**src/rtl/obs_pkg.sv**
```systemverilog
// ============================================================================
// Module : obs_pkg
// Brief  : Shared FSM encoding, default sizes and cfg field layout for the
//          observation scan sequencer.
// Rev    : 1.0  initial release
// ============================================================================
`default_nettype none

package obs_pkg;

  localparam int N_CH_DEF   = 4;
  localparam int ROT_W_DEF  = 10;

  localparam int CFG_W      = 8;
  localparam int MASK_LSB   = 0;
  localparam int SETTLE_LSB = 4;
  localparam int SETTLE_W   = 4;

  typedef enum logic [2:0] {
    IDLE   = 3'd0,
    SETTLE = 3'd1,
    ACQ    = 3'd2,
    ROTATE = 3'd3,
    DONE   = 3'd4
  } state_e;

endpackage

`default_nettype wire

```
**src/rtl/obs_ch_sel.sv**
```systemverilog
// ============================================================================
// Module : obs_ch_sel
// Brief  : Combinational finder for the lowest enabled channel and the next
//          enabled channel above the current one-hot selection.
// Rev    : 1.0  initial release
// ============================================================================
`default_nettype none

module obs_ch_sel #(
  parameter int N_CH = 4
) (
  input  logic [N_CH-1:0] mask_i,
  input  logic [N_CH-1:0] cur_i,
  output logic [N_CH-1:0] first_o,
  output logic [N_CH-1:0] next_o,
  output logic            last_o
);

  always_comb begin
    logic found_first;
    logic found_next;
    logic above_cur;
    first_o     = '0;
    next_o      = '0;
    found_first = 1'b0;
    found_next  = 1'b0;
    above_cur   = 1'b0;
    for (int i = 0; i < N_CH; i++) begin
      if (mask_i[i] && !found_first) begin
        first_o[i]  = 1'b1;
        found_first = 1'b1;
      end
      // Only bits strictly above the current selection qualify as "next".
      if (mask_i[i] && above_cur && !found_next) begin
        next_o[i]  = 1'b1;
        found_next = 1'b1;
      end
      if (cur_i[i]) begin
        above_cur = 1'b1;
      end
    end
    last_o = !found_next;
  end

endmodule

`default_nettype wire

```
**src/rtl/obs_scan_sched.sv**
```systemverilog
// ============================================================================
// Module : obs_scan_sched
// Brief  : Observation scan sequencer: per rotator step, cycles the RF switch
//          through enabled channels with settle dwell and ADC handshake.
//          Optional ACQ timeout enabled by defining OBS_ACQ_TIMEOUT_EN.
// Rev    : 1.0  initial release
// ============================================================================
`default_nettype none

module obs_scan_sched
  import obs_pkg::*;
#(
  parameter int N_CH      = N_CH_DEF,
  parameter int ROT_W     = ROT_W_DEF,
  parameter int ROT_STEPS = 360,
  parameter int TIMEOUT   = 1023
) (
  input  logic             stp_clk,
  input  logic             sys_init_ctrl_n,
  input  logic             trg_ctrl,
  input  logic [CFG_W-1:0] sw,
  input  logic             adc_done,
  output logic             rot_en,
  output logic             wrk_stat,
  output logic             adc_en,
  output logic [N_CH-1:0]  rf_sw,
  output logic [ROT_W-1:0] rot_count,
  output logic             scan_done,
  output logic             acq_err
);

  localparam logic [ROT_W-1:0] LAST_STEP = ROT_W'(ROT_STEPS - 1);

  state_e              state_q, state_d;
  logic [CFG_W-1:0]    cfg_q, cfg_d;
  logic [SETTLE_W-1:0] settle_q, settle_d;
  logic [N_CH-1:0]     rf_sw_q, rf_sw_d;
  logic [ROT_W-1:0]    rot_count_q, rot_count_d;
  logic                rot_en_q, adc_en_q, wrk_stat_q, scan_done_q;
  logic                acq_end;

  logic [N_CH-1:0]     sw_mask, sel_mask, first_ch, next_ch;
  logic                last_ch;

`ifdef OBS_ACQ_TIMEOUT_EN
  localparam int              TMO_W    = (TIMEOUT > 1) ? $clog2(TIMEOUT) : 1;
  localparam logic [TMO_W-1:0] TMO_LAST = TMO_W'(TIMEOUT - 1);
  logic [TMO_W-1:0] tmo_q, tmo_d;
  logic             acq_err_q, acq_err_d;
`endif

  assign sw_mask = sw[MASK_LSB +: N_CH];
  // In IDLE cfg is not latched yet, so the first channel comes straight from sw.
  assign sel_mask = (state_q == IDLE) ? sw_mask : cfg_q[MASK_LSB +: N_CH];

  obs_ch_sel #(
    .N_CH (N_CH)
  ) u_ch_sel (
    .mask_i  (sel_mask),
    .cur_i   (rf_sw_q),
    .first_o (first_ch),
    .next_o  (next_ch),
    .last_o  (last_ch)
  );

  always_comb begin
    state_d     = state_q;
    cfg_d       = cfg_q;
    settle_d    = settle_q;
    rf_sw_d     = rf_sw_q;
    rot_count_d = rot_count_q;
    acq_end     = 1'b0;
`ifdef OBS_ACQ_TIMEOUT_EN
    tmo_d       = tmo_q;
    acq_err_d   = acq_err_q;
`endif

    case (state_q)
      IDLE: begin
        if (trg_ctrl && (sw_mask != '0)) begin
          cfg_d       = sw;
          rot_count_d = '0;
          rf_sw_d     = first_ch;
          settle_d    = sw[SETTLE_LSB +: SETTLE_W];
          state_d     = SETTLE;
`ifdef OBS_ACQ_TIMEOUT_EN
          acq_err_d   = 1'b0;
`endif
        end
      end

      SETTLE: begin
        if (settle_q == '0) begin
          state_d = ACQ;
`ifdef OBS_ACQ_TIMEOUT_EN
          tmo_d   = '0;
`endif
        end else begin
          settle_d = settle_q - 1'b1;
        end
      end

      ACQ: begin
        acq_end = adc_done;
`ifdef OBS_ACQ_TIMEOUT_EN
        tmo_d = tmo_q + 1'b1;
        // A done arriving on the expiry cycle wins; the error is only for a true miss.
        if (!adc_done && (tmo_q == TMO_LAST)) begin
          acq_end   = 1'b1;
          acq_err_d = 1'b1;
        end
`endif
        if (acq_end) begin
          if (!last_ch) begin
            rf_sw_d  = next_ch;
            settle_d = cfg_q[SETTLE_LSB +: SETTLE_W];
            state_d  = SETTLE;
          end else begin
            state_d  = ROTATE;
          end
        end
      end

      ROTATE: begin
        if (rot_count_q == LAST_STEP) begin
          rot_count_d = '0;
          rf_sw_d     = '0;
          state_d     = DONE;
        end else begin
          rot_count_d = rot_count_q + 1'b1;
          rf_sw_d     = first_ch;
          settle_d    = cfg_q[SETTLE_LSB +: SETTLE_W];
          state_d     = SETTLE;
        end
      end

      DONE: begin
        rf_sw_d = '0;
        state_d = IDLE;
      end

      default: begin
        rf_sw_d = '0;
        state_d = IDLE;
      end
    endcase

    // Abort overrides every transition above, including done and timer expiry.
    if ((state_q != IDLE) && !trg_ctrl) begin
      state_d     = IDLE;
      rf_sw_d     = '0;
      rot_count_d = rot_count_q;
      settle_d    = settle_q;
`ifdef OBS_ACQ_TIMEOUT_EN
      acq_err_d   = acq_err_q;
`endif
    end
  end

  always_ff @(posedge stp_clk or negedge sys_init_ctrl_n) begin
    if (!sys_init_ctrl_n) begin
      state_q     <= IDLE;
      cfg_q       <= '0;
      settle_q    <= '0;
      rf_sw_q     <= '0;
      rot_count_q <= '0;
      rot_en_q    <= 1'b0;
      adc_en_q    <= 1'b0;
      wrk_stat_q  <= 1'b0;
      scan_done_q <= 1'b0;
    end else begin
      state_q     <= state_d;
      cfg_q       <= cfg_d;
      settle_q    <= settle_d;
      rf_sw_q     <= rf_sw_d;
      rot_count_q <= rot_count_d;
      rot_en_q    <= (state_d == ROTATE);
      adc_en_q    <= (state_d == ACQ);
      wrk_stat_q  <= (state_d != IDLE);
      scan_done_q <= (state_d == DONE);
    end
  end

`ifdef OBS_ACQ_TIMEOUT_EN
  always_ff @(posedge stp_clk or negedge sys_init_ctrl_n) begin
    if (!sys_init_ctrl_n) begin
      tmo_q     <= '0;
      acq_err_q <= 1'b0;
    end else begin
      tmo_q     <= tmo_d;
      acq_err_q <= acq_err_d;
    end
  end

  assign acq_err = acq_err_q;
`else
  assign acq_err = 1'b0;
`endif

  assign rot_en    = rot_en_q;
  assign wrk_stat  = wrk_stat_q;
  assign adc_en    = adc_en_q;
  assign rf_sw     = rf_sw_q;
  assign rot_count = rot_count_q;
  assign scan_done = scan_done_q;

endmodule

`default_nettype wire
```
**config.mk**
```make
export PLATFORM = asap7
export DESIGN_NAME = obs_scan_sched
export DESIGN_NICKNAME = d
export VERILOG_FILES = /design/src/rtl/obs_pkg.sv /design/src/rtl/obs_ch_sel.sv /design/src/rtl/obs_scan_sched.sv
export SDC_FILE = /design/constraint.sdc
export NUM_CORES = 1
export LEC_CHECK = 0
export ABC_AREA = 1
export ABC_CLOCK_PERIOD_IN_PS = 380
export BUFFER_PORTS_ARGS = -buffer_cell BUFx2_ASAP7_75t_R
export CAP_MARGIN = 15
export CELL_PAD_IN_SITES_DETAIL_PLACEMENT = 1
export CELL_PAD_IN_SITES_GLOBAL_PLACEMENT = 2
export CORE_MARGIN = 1
export CORE_UTILIZATION = 39
export CORNER = TC
export DETAILED_ROUTE_END_ITERATION = 8
export PLACE_DENSITY = 0.91
export SLEW_MARGIN = 20
export SYNTH_ARGS = -nofsm -noshare
export SYNTH_HDL_FRONTEND = slang
export SYNTH_SLANG_ARGS = --single-unit
```
**constraint.sdc**
```tcl
# times in ps, capacitances in fF
create_clock -name stp_clk -period 380 [get_ports stp_clk]
set_input_delay 76 -clock stp_clk [delete_from_list [all_inputs] [get_ports stp_clk]]
set_output_delay 76 -clock stp_clk [all_outputs]
set_load 1 [all_outputs]
```
=== Yosys cells after proc, flatten, opt, wreduce, memory -nomap -nowiden ===
Cells that the tools add are included.

* Bits in registers: 33
* Memories kept: 0
* Memory bits (read-only): 0
* Bits of input ports: 12
* Output and inout port bits: 19
* RAM bits: 0
* Latch bits: 0
* Word-level logic and storage cells: 92

* Reduce and logical (&&, ||, !) cells: 27
* Divide/modulo/power cells: 0
* $mul: 0
* Multiplexer cells: 37
* Bitwise gates (word level): 1
* Add/subtract/negate cells: 2
* Order comparisons: 0
* Equality and inequality tests: 16
* Shifts and indexed selects: 0

{| class="wikitable"
|+ Operators with widths
! cell !! number
|-
| 2-to-1 mux 4 bit || 11
|-
| case mux 4 bit (4 select lines) || 2
|-
| 2-to-1 mux 10 bit || 2
|-
| case mux 10 bit (2 select lines) || 1
|-
| 2-to-1 mux 3 bit || 5
|-
| 2-to-1 mux 1 bit || 14
|-
| == test 3 x 2 -> 1 bit, second input constant || 4
|-
| case mux 3 bit (4 select lines) || 1
|-
| adder 10 x 1 -> 10 bit, second input constant || 1
|-
| == test 10 x 9 -> 1 bit, second input constant || 1
|-
| logical AND 1 bit || 10
|-
| != test 2 bit, second input constant || 4
|-
| nonzero test 4 bit || 2
|-
| AND reduction 7 bit || 1
|-
| zero test 1 bit || 6
|-
| nonzero test 3 bit || 2
|-
| zero test 4 bit || 1
|-
| != test 2 x 1 -> 1 bit, second input constant || 2
|-
| AND reduction 4 bit || 1
|-
| subtractor 4 x 1 -> 4 bit, second input constant || 1
|-
| == test 3 x 1 -> 1 bit, second input constant || 1
|-
| == test 3 bit, second input constant || 1
|-
| zero test 3 bit || 1
|-
| != test 3 x 1 -> 1 bit, second input constant || 1
|-
| other kinds (7) || 7
|}

=== Longest topological paths before layout ===
Gate-level depths: netlist of the first run.

* Word-level depth: 15
* Depth in mapped cells: 10
* Mapped depth without buffers: 9

=== Hierarchy ===
Synthesis of the first run repeated with hierarchy kept, for this count alone.

* Cells, all modules: 243
* Area total of the unflattened synthesis: 31.493 µm²

{| class="wikitable"
|+ By module, submodules not included
! module !! seq. area each (µm²) !! area each (µm²) !! cells each !! times used
|-
| obs_scan_sched || 12.131 || 29.787 || 220 || 1
|-
| obs_ch_sel || 0.000 || 1.706 || 23 || 1
|}

=== Least setup slack after synthesis of the first run ===
Ideal clock, no wire load.

* Kind: register -> register
* From: register scan_done (netlist name)
* To: register rot_count_q[6], in the netlist rot_count[6]
* Clock period less this slack: 308.7 ps
* Data required time: 353.4 ps
* Stages on the path, launching flop included: 10
* Setup time: 26.6 ps
* Data arrival time: 282.1 ps
* Slack: 71.3 ps
* Buffers on the path: 1
* Path through: DFFASRHQNx1 NAND2x2 NOR2x2 AND2x4 AO21x1 BUFx6f NAND2x2 NOR2x2 OR2x2 AOI21x1

{| class="wikitable"
|+ RTL lines
! element !! line !! source
|-
| end signal: assignment || obs_scan_sched.sv:176 || <nowiki>rot_count_q <= rot_count_d;</nowiki>
|-
| end: declaration || obs_scan_sched.sv:38 || <nowiki>logic [ROT_W-1:0] rot_count_q, rot_count_d;</nowiki>
|}

==> results of run 1 <==
-- cells in the final DEF, fill, tap and decap left out, types with 4 or more instances in the layout --
cell          n
XOR2x2        4
NAND3x1       5
NAND2x2       5
BUFx2        36
INVx1        44
NOR2x1       20
NOR2x2        8
AO21x1       17
TIEHIx1      32
AND3x1       11
NOR3x1        4
OAI21x1      27
AND2x2        7
AOI21x1      15
NAND2x1      28
OA21x2        5
DFFASRHQNx1  32
-- per-layer routing --
metal | global-route usage [%] | up-vias | share of wire, %
M3 | 14.5 | 78 | 53
M7 | 0 | - | 0
M1 | - | 903 | -
M5 | 1.71 | 0 | 3.2
M4 | 2.00 | 24 | 5.6
M6 | 0 | 0 | 0
M2 | 14.2 | 1264 | 39
-- cells by family after synthesis --
family          Yosys count  synth area share, %
xor+xnor                  4                 1.92
compound gates           70                 23.5
simple gates             94                 29.9
buf+inv                  51                 8.00
other cells               2                0.262
flops                    32                 36.4
-- state kept, by name, summed over array words and instances (netlist names) --
register and cells:
adc_en 1, settle_q 4, wrk_stat 1, rot_count 10, scan_done 1, state_q 2
rf_sw 4, cfg_q 8, rot_en 1
-- worst paths after layout --
| check | from | to | slack [ps] | cells after the start |
|---|---|---|---|---|
| setup / recovery | scan_done$_DFF_PN0_ | rot_count[7]$_DFFE_PN0P_ | 24 | 8 |
| hold / removal | sw[2] | cfg_q[2]$_DFFE_PN0P_ | 43 | 2 |
| setup reg to reg | scan_done$_DFF_PN0_ | rot_count[7]$_DFFE_PN0P_ | 24 | 8 |
| hold reg to reg | rot_count[5]$_DFFE_PN0P_ | rot_count[5]$_DFFE_PN0P_ | 63 | 1 |
| max in group asynchronous | sys_init_ctrl_n | rot_count[8]$_DFFE_PN0P_ | 300 | 1 |
| min in group asynchronous | sys_init_ctrl_n | cfg_q[2]$_DFFE_PN0P_ | 46 | 1 |
-- layout make-up --
class / instances / share of cell area (%)
repair buffers: 31 / 5.84
tie cells: 33 / 3.68
multi-input cells: 168 / 47.2
well taps: 66 / 4.91
flip-flops and latches: 32 / 31.0
clock buffers: 8 / 1.75
inverters: 47 / 5.69
-- stage by stage --
| step | instances | cell area [sq um] | setup slack (ps) | total power [mW] |
|---|---|---|---|---|
| CTS | 385 | 39.2 | 24.2 | 0.521 |
| detailed placement | 377 | 38.5 | 27.3 | 0.461 |
| finish | 385 | 39.2 | 24.5 | 0.518 |
| floorplan | 284 | 34.7 | 71.3 | 0.418 |
| global route | 385 | 39.2 | 14.8 | 0.540 |
| global placement | 377 | 38.5 | 33.1 | 0.458 |
-- report_power, final --
group	total, mW	switching [mW]	internal (mW)
Clock	0.0611	0.0338	0.0273
Sequential	0.150	0.0256	0.125
Combinational	0.307	0.192	0.115
Total	0.518	0.251	0.267
==> results.md, run 1 <==
* Worst-Margin Slew at 146 ps
* First DRT Iteration DRCs at 43
* WL/cell at 1.71 um
* Die Y at 11.2 um
* Site Rows at 33
* Max-cap violations at 0
* Distinct cells, synth at 32
* CTS Buffer Depth at 2
* RSZ-0062 raised after global routing: false
* Fmax at 2810 MHz
* Setup bufs post-CTS at 0
* Synthesis-stage register bit count at 32
* Cts hold-fix bufs at 0
* Peak supply drop at 3600 uV
* Final Hold Slack at 42.6 ps
* Seq/Total Area, Yosys at 36.4%
* DR DRC count at 0
* Total Routing Usage GR at 6.70%
* M2 WL at 253 um
* Netlist Area Pre-Place at 33.4 sq um
* Async SR Flop Fraction at 100%
* First-pass GRT wire length at 1.07 mm
* H-Tree Depth at 2
* Total Wirelength at 657 um
* Top-level I/O count at 31
* Share of layout cells above drive strength 1 at 24.1%
* Core Util, Final at 47.9%
* ANT cells at 0
* Seq. cell area at 12.1 sq um
* Hpwl dp at 539 um
* Via Count at 2269
* Pwr dens at 13200 nW/um^2
* Max Clock Skew at 4.58 ps
* Status: completed
* Most frequent cells after synthesis: INVx1 (44), DFFASRHQNx1 (32), NAND2x1 (28)
* Period minus WS final at 356 ps
* CTS tree: done
* Clk slew on worst S/H paths at 31 ps
* PostCTS Resize Cnt at 0
* Ys Warns at 1
* Vias in the first global route at 2245
* Port Buffer Count at 29
* Vias/cell at 5.89
* Mapped Cells at 253
* Area occupied by multi-input gates at 18.5 sq um
* Final GP Congestion at 0.538
* Floorplan core area at 81.8 sq um
* Largest cells by area after synthesis: DFFASRHQNx1 (36%), OAI21x1 (9.4%), NAND2x1 (7.3%)
* Clock Sinks at 32
* Antenna Nets Post-Route at 0
* Clock Latency Late Sink at 50 ps
* WP data required at 414 ps
* Root buffer cell: BUFx2
* Crit path max-delay cell type: DFFASRHQNx1
* Die area at 127 sq um
* Worst min path class: in -> reg
* Setup crit start kind: flip-flop
* Worst path max stage delay at 92 ps
* Syn-to-layout area delta at 17.4%
* Final slew viol count at 0
* CP bufs+invs at 0
* Crit path cell chain: NAND2x2 > NOR2x2 > AND2x4 > AO21x1 > NAND2x2 > NOR2x2 > XOR2x2 > NOR2x2
* Gr ovfl total at 0
* Most frequent cell after synthesis: INVx1
* WL M4 at 37 um
* M3 WL at 345 um
* CP Capture Type: flip-flop
* Cell taking the most area after synthesis: DFFASRHQNx1
* Pin count of the biggest net entering global routing at 33
* Die span in x at 11.2 um
* Final Hold Vio Count at 0
* Mapped Avg Cell Area at 0.132 sq um
* Initial Util at 40.8%
* Crit path arrival time at 389 ps
* Crit-path max FO at 7
* TNS Setup at 0 ps
* Setup violators final at 0
* WS Path Type: reg -> reg
* Synth top area share at 36.4%
* Total CTS buffers at 5
* Cell family with most CP delay: simple AND/OR/NAND/NOR gates
* Crit-path most repeated cell: NOR2x2
* Primary FF master, synth: DFFASRHQNx1
* Slew headroom at 54.3%
* Fillers at 577
* NumNets Final at 330
* Initial DRT Pass Iterations at 4
* Final Cycle Share at 93.6%
* Lkg Pwr at 26.4 nW
(Power assumes the default switching activity.)
==> run 2: changes to the inputs <==
--- a/config.mk
+++ b/config.mk
@@ -16,6 +16,7 @@
 export CORNER = TC
 export DETAILED_ROUTE_END_ITERATION = 8
 export PLACE_DENSITY = 0.91
+export REMOVE_ABC_BUFFERS = 1
 export SLEW_MARGIN = 20
 export SYNTH_ARGS = -nofsm -noshare
 export SYNTH_HDL_FRONTEND = slang
==> results.md, run 2 (synthesis results as in run 1) <==
* Setup bufs post-CTS at 0
* Sw frac at 48.5%
* Clock Latency Late Sink at 52 ps
* CTS Buffer Depth at 2
* Cts hold-fix bufs at 0
* Crit path arrival time at 387 ps
* DR DRC count at 0
* Status: completed
* Max Clock Skew at 5.53 ps
* NumNets Final at 329
* Sequential Power Share at 29.1%
* Clock share of power at 11.6%
* Syn-to-layout area delta at 17.2%
* Setup violators final at 0
* Vias in the first global route at 2294
* Vias/cell at 5.83
* Sw Pwr at 249 uW
* Worst min path class: in -> reg
* Commonest non-fill, non-tap cell in the layout: INVx1
* Fmax at 2840 MHz
* Antenna Nets Post-Route at 0
* Top-level I/O count at 31
* Clock Sinks at 32
* Pwr dens at 13100 nW/um^2
* Hpwl dp at 543 um
* Area of placed instances at 38.4 sq um
* RSZ-0062 raised after global routing: false
* Crit-path max FO at 7
* Die Y at 11.2 um
* Root buffer cell: BUFx2
* Initial Util at 40.8%
* Final Cycle Share at 92.5%
* TNS Setup at 0 ps
* Worst-Margin Slew at 150 ps
* Initial DRT Pass Iterations at 3
* CTS tree: done
* Slew headroom at 53.1%
* CP Capture Type: flip-flop
* Setup crit start kind: flip-flop
* Pin count of the biggest net entering global routing at 33
* Site Rows at 33
* Lkg Pwr at 26.3 nW
* Max FFs per register at 10
* WP data required at 416 ps
* Gr ovfl total at 0
* Period minus WS final at 352 ps
* Total CTS buffers at 5
* Internal Power at 265 uW
* Final Hold Vio Count at 0
* Hold-critical path depth at 2
* Port Buffer Count at 29
* Comb power frac at 59.2%
* Most frequent cells in the layout: INVx1 (44), BUFx2 (36), DFFASRHQNx1 (32), TIEHIx1 (32), NAND2x1 (28)
* Die span in x at 11.2 um
* H-Tree Depth at 2
* WL/cell at 1.68 um
* Final slew viol count at 0
* Post-Layout Inst Area at 39.1 sq um
* ANT cells at 0
* Die area at 127 sq um
* Floorplan core area at 81.8 sq um
* Peak supply drop at 2890 uV
* First DRT Iteration DRCs at 33
* Worst R2R Path Depth at 8
* First-pass GRT wire length at 1.08 mm
* Max-cap violations at 0
* Total Wirelength at 646 um
* Final GP Congestion at 0.562
* PostCTS Resize Cnt at 0
* Share of layout cells above drive strength 1 at 23.9%
* Via Count at 2240
* Clk slew on worst S/H paths at 32 ps
* Total Routing Usage GR at 6.72%
* WS Path Type: reg -> reg
## run 2: routing by layer
layer	wire, um	track usage (%)	vias up
M1	-	-	901
M2	256	14.6	1240
M3	335	14.5	80
M4	37	1.74	19
M5	17	1.61	0
M6	0	0	0
M7	0	0	-
## run 2: path summary, 6_finish.rpt
kind / slack [ps] / endpoint / from
worst max-delay path: 28 / rot_count[7]$_DFFE_PN0P_ / scan_done$_DFF_PN0_
worst min-delay path: 43 / cfg_q[5]$_DFFE_PN0P_ / sw[5]
worst max register to register: 28 / rot_count[7]$_DFFE_PN0P_ / scan_done$_DFF_PN0_
worst min register to register: 64 / rot_count[5]$_DFFE_PN0P_ / rot_count[5]$_DFFE_PN0P_
max in group asynchronous: 297 / rf_sw[1]$_DFFE_PN0P_ / sys_init_ctrl_n
min in group asynchronous: 43 / cfg_q[1]$_DFFE_PN0P_ / sys_init_ctrl_n
## run 2: per-stage QoR
stage	std cells	setup slack, ps	total power [mW]	hold WS [ps]	util, %
global route	384	15.1	0.537	40.6	47.8
global placement	376	32.6	0.456	64.9	47.0
CTS	384	26.9	0.517	42.5	47.8
finish	384	28.5	0.514	42.5	47.8
detailed placement	376	25.8	0.458	65.5	47.0
floorplan	280	42.4	0.410	54.8	-
## run 2: cell type report
class / instances / area, sq um
clock buffer: 8 / 0.685
fill: 590 / 42.7
inverter: 47 / 2.23
multi-input combinational: 168 / 18.5
sequential: 32 / 12.1
tap: 66 / 1.92
tie: 33 / 1.44
timing repair buffer: 30 / 2.20
## run 2: power groups by stage
stage          sequential (mW)  clock (mW)  combinational, mW
3_3_place_gp             0.152           0              0.303
5_1_grt                  0.152      0.0633              0.321
6_report                 0.150      0.0598              0.304
3_5_place_dp             0.153           0              0.306
4_1_cts                  0.150      0.0610              0.307
2_1_floorplan            0.154           0              0.257
## run 2: worst max-delay path: stages (launching register included)
cell and delay, ps:
DFFASRHQNx1 90, NAND2x2 42, NOR2x2 27, AND2x4 27, AO21x1 57, NAND2x2 33
NOR2x2 15, XOR2x2 33, NOR2x2 9
==> run 3: changes to the inputs <==
--- a/config.mk
+++ b/config.mk
@@ -12,10 +12,10 @@
 export CELL_PAD_IN_SITES_DETAIL_PLACEMENT = 1
 export CELL_PAD_IN_SITES_GLOBAL_PLACEMENT = 2
 export CORE_MARGIN = 1
-export CORE_UTILIZATION = 39
+export CORE_UTILIZATION = 34
 export CORNER = TC
 export DETAILED_ROUTE_END_ITERATION = 8
-export PLACE_DENSITY = 0.91
+export PLACE_DENSITY = 0.72
 export REMOVE_ABC_BUFFERS = 1
 export SLEW_MARGIN = 20
 export SYNTH_ARGS = -nofsm -noshare
==> results.md, run 3 (synthesis results as in run 1) <==
* Initial DRT Pass Iterations at 3
* Final GP Congestion at 0.515
* Fillers at 631
* H-Tree Depth at 2
* Setup bufs post-CTS at 0
* Site Rows at 36
* Top-level I/O count at 31
* Status: completed
* Crit path max-delay cell type: DFFASRHQNx1
* Via Count at 2269
* CTS Buffer Depth at 2
* Die area at 142 sq um
* Crit-path most repeated cell: NOR2x2
* Final slew viol count at 0
* CP Capture Type: flip-flop
* Final Cycle Share at 92.7%
* Setup violators final at 0
* Cts hold-fix bufs at 0
* Floorplan core area at 95.5 sq um
* Worst min path class: in -> reg
* CTS tree: done
* Commonest non-fill, non-tap cell in the layout: INVx1
* Pwr dens at 13200 nW/um^2
* Syn-to-layout area delta at 18.0%
* RSZ-0062 raised after global routing: false
* Crit path cell chain: NAND2x2 > NOR2x2 > AND2x4 > AO21x1 > NAND2x2 > NOR2x2 > XOR2x2 > NOR2x2
* PostCTS Resize Cnt at 0
* First-pass GRT wire length at 1.12 mm
* Vias in the first global route at 2263
* Port Buffer Count at 29
* Setup crit start kind: flip-flop
* Worst-Margin Slew at 150 ps
* Crit-path max FO at 7
* Gr ovfl total at 0
* Fmax at 2840 MHz
* First DRT Iteration DRCs at 51
* TNS Setup at 0 ps
* Lkg Pwr at 26.4 nW
* Peak supply drop at 2890 uV
* Core Util, Final at 41.2%
* WL/cell at 1.75 um
* Max FFs per register at 10
* Final Hold Vio Count at 0
* WS Path Type: reg -> reg
* Period minus WS final at 352 ps
* Clock Sinks at 32
* Worst path max stage delay at 92 ps
* Die span in x at 11.9 um
* Crit path arrival time at 390 ps
* Clk slew on worst S/H paths at 32 ps
* DR DRC count at 0
* Max-cap violations at 0
* Total Routing Usage GR at 6.37%
* WP data required at 418 ps
* Root buffer cell: BUFx2
* Antenna Nets Post-Route at 0
* Total CTS buffers at 5
* Clock Latency Late Sink at 51 ps
* NumNets Final at 330
* Total Wirelength at 684 um
* Pin count of the biggest net entering global routing at 33
* Hpwl dp at 550 um
* Vias/cell at 5.80
* Initial Util at 34.9%
* Die Y at 11.9 um
* Max Clock Skew at 4.25 ps
* ANT cells at 0
* Slew headroom at 53.2%
* Most frequent cells in the layout: INVx1 (44), BUFx2 (36), DFFASRHQNx1 (32), TIEHIx1 (32), NAND2x1 (28)
* Share of layout cells above drive strength 1 at 24.1%
## run 3: cell count changes in the layout (fill, tap and decap cells not counted)
cell	before	now
BUFx3	1	2
## run 3: metal layers
layer  track usage [%]  vias to the layer above  wire (um)
M6                   0                        0          0
M1                   -                      903          -
M4                1.79                       23         36
M2                14.4                     1273        279
M3                13.1                       70        348
M7                   0                        -          0
M5                1.65                        0         19
## run 3: stage by stage
step	worst slack [ps]	std cells	hold slack (ps)	cell area, sq um	power (mW)
floorplan	42.4	280	54.8	34.3	0.410
global placement	31.1	383	65.1	38.7	0.462
detailed placement	26.7	383	64.8	38.7	0.463
CTS	27.9	391	39.9	39.4	0.524
global route	15.3	391	38.7	39.4	0.544
finish	27.8	391	42.3	39.4	0.519
## run 3: final cells by class
cell class	instances	area, sq um	area share (%)
multi-input combinational	168	18.5	46.9
sequential	32	12.1	30.8
clock buffer	8	0.685	1.74
inverter	47	2.23	5.67
tap	72	2.10	5.34
tie	33	1.44	3.67
timing repair buffer	31	2.29	5.82
## run 3: worst paths after layout
kind                                          start                       end  slack, ps  cells after the start
max in group asynchronous           sys_init_ctrl_n      rf_sw[0]$_DFFE_PN0P_        300                      1
min in group asynchronous           sys_init_ctrl_n      cfg_q[1]$_DFFE_PN0P_         45                      1
max                             scan_done$_DFF_PN0_  rot_count[7]$_DFFE_PN0P_         28                      8
max reg2reg                     scan_done$_DFF_PN0_  rot_count[7]$_DFFE_PN0P_         28                      8
min reg2reg                rot_count[5]$_DFFE_PN0P_  rot_count[5]$_DFFE_PN0P_         62                      1
min                                           sw[2]      cfg_q[2]$_DFFE_PN0P_         42                      2
## run 3: critical path: cells and delay by family (launching register included)
kind	cells	cell delay, ps
AO/OA/AOI/OAI	1	57
AND/OR/NAND/NOR	6	154
XOR/XNOR	1	33
flip-flops	1	92
## run 3: where the power goes
part	internal, mW	switching (mW)	leakage, nW
Combinational	0.115	0.193	20.7
Sequential	0.124	0.0251	5.01
Clock	0.0273	0.0347	0.716
Total	0.267	0.252	26.4
